$ cat src/rtl/alif_pkg.sv
// Shared ALIF constants, FSM state type and the single-neuron update datapath.
// Latency: alif_update is purely combinational.
// Backpressure: none; pure function and type definitions.
package alif_pkg;

  localparam logic [7:0] THRESHOLD  = 8'd200;
  localparam logic [7:0] ADAPT_STEP = 8'd40;

  typedef enum logic [1:0] {IDLE, RUN, DONE} state_t;

  typedef struct packed {
    logic [7:0] v;
    logic [7:0] a;
    logic       fire;
  } upd_t;

  // One neuron step. L = vm_leak + a/4 is at most 15 + 63, so 9 bits hold every
  // intermediate value without wrap.
  function automatic upd_t alif_update(input logic [7:0] v,
                                       input logic [7:0] a,
                                       input logic [7:0] c,
                                       input logic [3:0] vm_leak,
                                       input logic [3:0] ad_leak,
                                       input logic [7:0] thr,
                                       input logic [7:0] step);
    upd_t       r;
    logic [8:0] s;
    logic [8:0] l;
    logic [8:0] d;
    r = '0;
    s = '0;
    d = '0;
    l = {5'd0, vm_leak} + {3'd0, a[7:2]};
    if (v >= thr) begin
      r.fire = 1'b1;
      r.v    = 8'd0;
      r.a    = (a < (8'hff - step)) ? (a + step) : 8'hff;
    end else begin
      s = {1'b0, v} + {1'b0, c};
      if (s > l) begin
        d   = s - l;
        r.v = d[8] ? 8'hff : d[7:0];
      end else begin
        r.v = 8'd0;
      end
      r.a = (a > {4'd0, ad_leak}) ? (a - {4'd0, ad_leak}) : 8'd0;
    end
    return r;
  endfunction

endpackage

$ cat src/rtl/spike_fifo.sv
// Synchronous FIFO for spike IDs with registered occupancy count.
// Latency: a push is visible at the head on the cycle after the write edge.
// Backpressure: pop only when non-empty; a push into a full FIFO is dropped unless a pop frees a slot that cycle.
//   clk, rst_n      clock, async active-low reset
//   push, push_dat  write request and data
//   pop             read request (ignored when empty)
//   head_dat        entry at the head
//   empty, drop     empty flag; 1 when this cycle's push is being discarded
module spike_fifo #(
  parameter int W     = 2,
  parameter int DEPTH = 4
) (
  input  logic         clk,
  input  logic         rst_n,
  input  logic         push,
  input  logic [W-1:0] push_dat,
  input  logic         pop,
  output logic [W-1:0] head_dat,
  output logic         empty,
  output logic         drop
);

  localparam int AW = $clog2(DEPTH);
  localparam logic [AW:0] FULL_CNT = (AW+1)'(DEPTH);

  logic [W-1:0] mem [DEPTH];
  logic [AW-1:0] wr_ptr;
  logic [AW-1:0] rd_ptr;
  logic [AW:0]   count;
  logic          full;
  logic          wr_en;
  logic          rd_en;

  assign empty    = (count == '0);
  assign full     = (count == FULL_CNT);
  assign rd_en    = pop && !empty;
  // A pop in the same cycle frees the slot the full-FIFO push lands in.
  assign wr_en    = push && (!full || rd_en);
  assign drop     = push && !wr_en;
  assign head_dat = mem[rd_ptr];

  always_ff @(posedge clk or negedge rst_n) begin
    if (!rst_n) begin
      for (int i = 0; i < DEPTH; i++) mem[i] <= '0;
      wr_ptr <= '0;
      rd_ptr <= '0;
      count  <= '0;
    end else begin
      if (wr_en) begin
        mem[wr_ptr] <= push_dat;
        wr_ptr      <= wr_ptr + 1'b1;
      end
      if (rd_en) rd_ptr <= rd_ptr + 1'b1;
      case ({wr_en, rd_en})
        2'b10:   count <= count + 1'b1;
        2'b01:   count <= count - 1'b1;
        default: count <= count;
      endcase
    end
  end

endmodule

$ cat src/rtl/alif_tdm_scheduler.sv
// Time-multiplexed ALIF neuron array: one shared update datapath sweeps all neurons per tick.
// Latency: neuron k written k+1 edges after the tick edge; sweep_done in cycle N+1; spikes reach the FIFO one cycle after firing.
// Backpressure: spike IDs drain over spk_valid/spk_ready; a push into a full FIFO is dropped and counted; ticks while busy are counted and ignored.
//   tick, vm_leak, ad_leak        sweep request and leaks latched with it
//   cfg_we, cfg_addr, cfg_data    input-current write port
//   busy, sweep_done              sweep status
//   spk_valid, spk_id, spk_ready  spike-ID stream
//   mon_sel, mon_vmem, mon_adapt  state monitor
//   drop_cnt, miss_cnt            saturating loss counters
module alif_tdm_scheduler #(
  parameter int         N_NEURONS  = 4,
  parameter logic [7:0] THRESHOLD  = alif_pkg::THRESHOLD,
  parameter logic [7:0] ADAPT_STEP = alif_pkg::ADAPT_STEP,
  parameter int         FIFO_DEPTH = 4,
  localparam int        IDW        = $clog2(N_NEURONS)
) (
  input  logic           clk,
  input  logic           rst_n,
  input  logic           tick,
  input  logic [3:0]     vm_leak,
  input  logic [3:0]     ad_leak,
  input  logic           cfg_we,
  input  logic [IDW-1:0] cfg_addr,
  input  logic [7:0]     cfg_data,
  output logic           busy,
  output logic           sweep_done,
  output logic           spk_valid,
  output logic [IDW-1:0] spk_id,
  input  logic           spk_ready,
  input  logic [IDW-1:0] mon_sel,
  output logic [7:0]     mon_vmem,
  output logic [7:0]     mon_adapt,
  output logic [7:0]     drop_cnt,
  output logic [7:0]     miss_cnt
);

  import alif_pkg::*;

  logic [7:0]     vmem  [N_NEURONS];
  logic [7:0]     adapt [N_NEURONS];
  logic [7:0]     cur   [N_NEURONS];
  state_t         state;
  logic [IDW-1:0] idx;
  logic [3:0]     vm_leak_q;
  logic [3:0]     ad_leak_q;
  logic           push_vld;
  logic [IDW-1:0] push_dat;
  logic           fifo_empty;
  logic           fifo_drop;
  upd_t           upd;

  assign upd       = alif_update(vmem[idx], adapt[idx], cur[idx], vm_leak_q, ad_leak_q,
                                 THRESHOLD, ADAPT_STEP);
  assign mon_vmem  = vmem[mon_sel];
  assign mon_adapt = adapt[mon_sel];
  assign spk_valid = !fifo_empty;

  // Current writes are independent of the sweep; the datapath reads the pre-edge
  // value, so a write to the neuron being updated takes effect next sweep.
  always_ff @(posedge clk or negedge rst_n) begin
    if (!rst_n) begin
      for (int i = 0; i < N_NEURONS; i++) cur[i] <= '0;
    end else if (cfg_we) begin
      cur[cfg_addr] <= cfg_data;
    end
  end

  always_ff @(posedge clk or negedge rst_n) begin
    if (!rst_n) begin
      for (int i = 0; i < N_NEURONS; i++) begin
        vmem[i]  <= '0;
        adapt[i] <= '0;
      end
      state      <= IDLE;
      idx        <= '0;
      vm_leak_q  <= '0;
      ad_leak_q  <= '0;
      busy       <= 1'b0;
      sweep_done <= 1'b0;
      push_vld   <= 1'b0;
      push_dat   <= '0;
      miss_cnt   <= '0;
    end else begin
      sweep_done <= 1'b0;
      push_vld   <= 1'b0;
      if (tick && (state != IDLE) && (miss_cnt != 8'hff)) miss_cnt <= miss_cnt + 1'b1;
      case (state)
        IDLE: begin
          if (tick) begin
            state     <= RUN;
            busy      <= 1'b1;
            idx       <= '0;
            vm_leak_q <= vm_leak;
            ad_leak_q <= ad_leak;
          end
        end
        RUN: begin
          vmem[idx]  <= upd.v;
          adapt[idx] <= upd.a;
          // Spike is registered here and enters the FIFO on the following edge.
          push_vld   <= upd.fire;
          push_dat   <= idx;
          if (idx == IDW'(N_NEURONS - 1)) begin
            state      <= DONE;
            sweep_done <= 1'b1;
          end else begin
            idx <= idx + 1'b1;
          end
        end
        DONE: begin
          state <= IDLE;
          busy  <= 1'b0;
        end
        default: begin
          state <= IDLE;
          busy  <= 1'b0;
        end
      endcase
    end
  end

  always_ff @(posedge clk or negedge rst_n) begin
    if (!rst_n) begin
      drop_cnt <= '0;
    end else if (fifo_drop && (drop_cnt != 8'hff)) begin
      drop_cnt <= drop_cnt + 1'b1;
    end
  end

  spike_fifo #(
    .W     (IDW),
    .DEPTH (FIFO_DEPTH)
  ) u_spike_fifo (
    .clk      (clk),
    .rst_n    (rst_n),
    .push     (push_vld),
    .push_dat (push_dat),
    .pop      (spk_valid && spk_ready),
    .head_dat (spk_id),
    .empty    (fifo_empty),
    .drop     (fifo_drop)
  );

endmodule
$ cat config.mk
export PLATFORM = ihp-sg13g2
export DESIGN_NAME = alif_tdm_scheduler
export DESIGN_NICKNAME = d
export VERILOG_FILES = /design/src/rtl/alif_pkg.sv /design/src/rtl/spike_fifo.sv /design/src/rtl/alif_tdm_scheduler.sv
export SDC_FILE = /design/constraint.sdc
export NUM_CORES = 1
export LEC_CHECK = 0
export ABC_AREA = 1
export BUFFER_PORTS_ARGS = -buffer_cell sg13g2_buf_1
export CAP_MARGIN = 10
export CORE_ASPECT_RATIO = 0.6
export CORE_MARGIN = 20
export CORE_UTILIZATION = 30
export DETAILED_ROUTE_END_ITERATION = 10
export PLACE_DENSITY_LB_ADDON = 0.12
export SLEW_MARGIN = 30
export SYNTH_ARGS = -nofsm -noshare
export SYNTH_HDL_FRONTEND = slang
export SYNTH_SLANG_ARGS = --single-unit
$ cat constraint.sdc
create_clock -name clk -period 2.4 [get_ports clk]
set_clock_uncertainty 0.05 [all_clocks]
set_input_delay 0.12 -clock clk [delete_from_list [all_inputs] [get_ports clk]]
set_output_delay 0.12 -clock clk [all_outputs]
set_load 0.02 [all_outputs]
==> impl_metrics.tcl <==
set metrics [dict create \
    relSlewSlack_pct 84.1 \
    gp_congestion 0.475 \
    vias 7219 \
    grt_pass1_wl_um 54600 \
    cp_common_cell "nand2_2" \
    cts_tree "built" \
    postSynthCellCount 986 \
    multi_input_area_mm2 0.00666 \
    grt_pass1_vias 7764 \
    drt-initial-drc-count 209 \
    io_buffers 61 \
    diodes 0 \
    status "finished with violations" \
    regArea_mm2 0.00706 \
    finalCritPeriodShare_pct 100 \
    dieArea_mm2 0.0688 \
    yosysSeqAreaShare_pct 48.0 \
    setup_ws_ns -0.0000899 \
    core.rowCount 44 \
    synth_xor_area_share_pct 4.64 \
    drt_first_pass_iters 4 \
    num-fill-cells 3055 \
    vias_per_cell 5.71 \
    routed-wl-metal3_um 19500 \
    drv_fanout 1 \
    r2r_slack_ns -0.00009 \
    worst_r2r_path_depth 26 \
    yosysWarnings 1 \
    endpoint "vmem[9]$_DFFE_PN0P_" \
    ys_types 32 \
    taps 0 \
    wl_metal4_um 111 \
    crit_type "flip-flop to flip-flop" \
    period_minus_slack_ns 2.40 \
    syn-num-nets 1011 \
    maxSlewViolCount 0 \
    coreArea_mm2 0.0474 \
    synth_seq_cells 144 \
    cts_root_buf "buf_16" \
    cts_max_path_buffers 3 \
    hpwl_um 27500 \
    drv_cap 0 \
    worstHoldPathType "primary input to flip-flop" \
    synth.avg_cell_area_um2 14.9 \
    finalSetupViolCount 1 \
    cp_data_arrival_time_ns 2.52 \
    design_area_mm2 0.0188 \
    antenna_found_initial 0 \
    yosys.area_share.simple_pct 24.9 \
    cp_max_fo 8 \
    initial_utilization_pct 31.0 \
    grt_max_degree 17 \
    syn_to_final_growth_pct 27.9 \
    top_level_ports 62 \
    final_nets 1275 \
    wl_um 35800 \
    critical_path.startpoint "idx[0]$_DFFE_PN0P_" \
    endpoint_kind "flip-flop" \
    clk_latency_ns 0.29 \
    clock-sinks 144 \
    synth_ff_type "dfrbpq_1" \
    tightest_slew_ns 0.400 \
    grt_overflow 0 \
    synthMuxAreaShare_pct 2.47 \
    rsz0062_at_grt "true" \
    cp.required_ns 2.52 \
    synth_compound_area_share_pct 12.7 \
    cp_slowest_cell "dfrbpq_2" \
    cts_max_level 5 \
    ant_nets 0 \
    cts_buffers 49 \
    wl_per_cell_um 28.3 \
    max_freq_ghz 0.417 \
    drc 0 \
    synth_comb_area_leader "simple AND/OR/NAND/NOR gates" \
    slowest_delay_ns 0.18 \
    reg2reg_to "vmem[9]$_DFFE_PN0P_" \
    start_kind "flip-flop" \
    violations "fanout limit, setup timing" \
    worstReg2RegStart "idx[0]$_DFFE_PN0P_" \
    layout_common_cells "nand2_1 (242), buf_1 (210), dfrbpq_1 (142)" \
    place_area_mm2 0.0160 \
    syn_area_mm2 0.0147 \
    hold_viol_final 0 \
    die_w_um 326 \
    drive_above_1_share_pct 12.3 \
    cts.clk_slew.worst_paths_ns 0.02 \
    final_common_cell "nand2_1" \
    drt-metal2-wl_um 16200 \
    die_h_um 211 \
    track_usage_pct 6.95 \
]
[flip-flops by register name (all words and copies together), names as in the netlist]
| name | count |
|---|---|
| ad_leak_q | 4 |
| adapt | 32 |
| busy | 1 |
| cur | 32 |
| drop_cnt | 8 |
| idx | 2 |
| miss_cnt | 8 |
| push_dat | 2 |
| push_vld | 1 |
| state | 2 |
| sweep_done | 1 |
| u_spike_fifo.count | 3 |
| u_spike_fifo.mem | 8 |
| u_spike_fifo.rd_ptr | 2 |
| u_spike_fifo.wr_ptr | 2 |
| vm_leak_q | 4 |
| vmem | 32 |
[timing repair]
| action | CTS | global route |
|---|---|---|
| pin swaps | 14 | 18 |
| setup endpoints to repair | 46 | 64 |
| setup buffers | 15 | 10 |
| resized for setup | 15 | 17 |
| endpoints found under the hold margin | 15 | 0 |
| hold buffers | 10 | 0 |
[worst max-delay path, delay by kind of cell (launching register included)]
family / cells / cell delay [ns]
AND/OR/NAND/NOR: 14 / 0.88
flip-flops: 1 / 0.18
buffers and inverters: 8 / 0.74
AO/OA/AOI/OAI: 3 / 0.31
XOR/XNOR: 1 / 0.11
[layer usage]
metal   track usage [%]  up-vias  part of all wire (%)
Metal1                -     3907                     -
Metal2             13.7     3288                    45
Metal3             13.9       24                    54
Metal4                0        0                  0.31
Metal5                0        -                     0
[worst min path at each step]
stage / from / end / cells after the start
after floorplan: rst_n / ad_leak_q[0]$_DFFE_PN0P_ / 0
after global placement: u_spike_fifo.wr_ptr[0]$_DFFE_PN0P_ / u_spike_fifo.wr_ptr[0]$_DFFE_PN0P_ / 1
after detailed placement: u_spike_fifo.wr_ptr[0]$_DFFE_PN0P_ / u_spike_fifo.wr_ptr[0]$_DFFE_PN0P_ / 1
after CTS: cfg_data[6] / cur[30]$_DFFE_PN0P_ / 3
after global routing: cfg_data[6] / cur[30]$_DFFE_PN0P_ / 3
final: cfg_data[1] / cur[9]$_DFFE_PN0P_ / 3
[cells by family (layout without fill, tap and decap cells)]
logic type	after synthesis	in the layout
AND/OR/NAND/NOR	454	454
XOR/XNOR	47	47
multiplexers	20	20
flip-flops	144	144
AO/OA/AOI/OAI	194	194
buffers and inverters	127	405
[synthesized netlist by cell type (2+ instances only)]
library cell / instances / share of area [%]
inv_4: 2 / 0.15
nand3b_1: 3 / 0.26
a21o_1: 4 / 0.35
a22oi_1: 47 / 3.5
buf_2: 2 / 0.12
o21ai_1: 76 / 4.7
a21oi_1: 65 / 4.0
xor2_1: 13 / 1.3
nand2b_1: 11 / 0.68
nor2_1: 64 / 3.2
inv_1: 78 / 2.9
nand2_1: 246 / 12
nand2_2: 32 / 2.4
nor2_2: 7 / 0.52
nor3_1: 3 / 0.19
dfrbpq_1: 144 / 48
buf_8: 6 / 0.96
nand3_1: 72 / 4.4
and2_1: 3 / 0.19
mux2_1: 20 / 2.5
and3_1: 5 / 0.43
buf_16: 4 / 1.2
inv_2: 2 / 0.099
nor2b_1: 6 / 0.37
xnor2_1: 34 / 3.4
buf_1: 31 / 1.5
[cell type report]
| type | count | area share (%) |
|---|---|---|
| Sequential cell | 144 | 37.6 |
| Timing Repair Buffer | 257 | 12.1 |
| Clock buffer | 49 | 11.8 |
| Clock inverter | 16 | 0.464 |
| Inverter | 83 | 2.55 |
| Multi-Input combinational cell | 715 | 35.4 |
[through the flow]
| stage | setup slack, ns | hold WS [ns] | TNS, ns | instances | utilization [%] |
|---|---|---|---|---|---|
| floorplan | 0.214 | 0.167 | 0 | 986 | - |
| global placement | -0.109 | 0.223 | -3.14 | 1167 | 33.7 |
| detailed placement | -0.104 | 0.225 | -3.39 | 1167 | 33.7 |
| CTS | -0.00409 | 0.00221 | -0.0124 | 1257 | 39.4 |
| global route | -0.241 | 0.0142 | -6.95 | 1264 | 39.6 |
| finish | -0.0000899 | 0.0195 | -0.0000899 | 1264 | 39.6 |
Power is left out: the tool's default activity adds up to more than one toggle a clock period on the data nets, which glitch-free logic cannot reach.
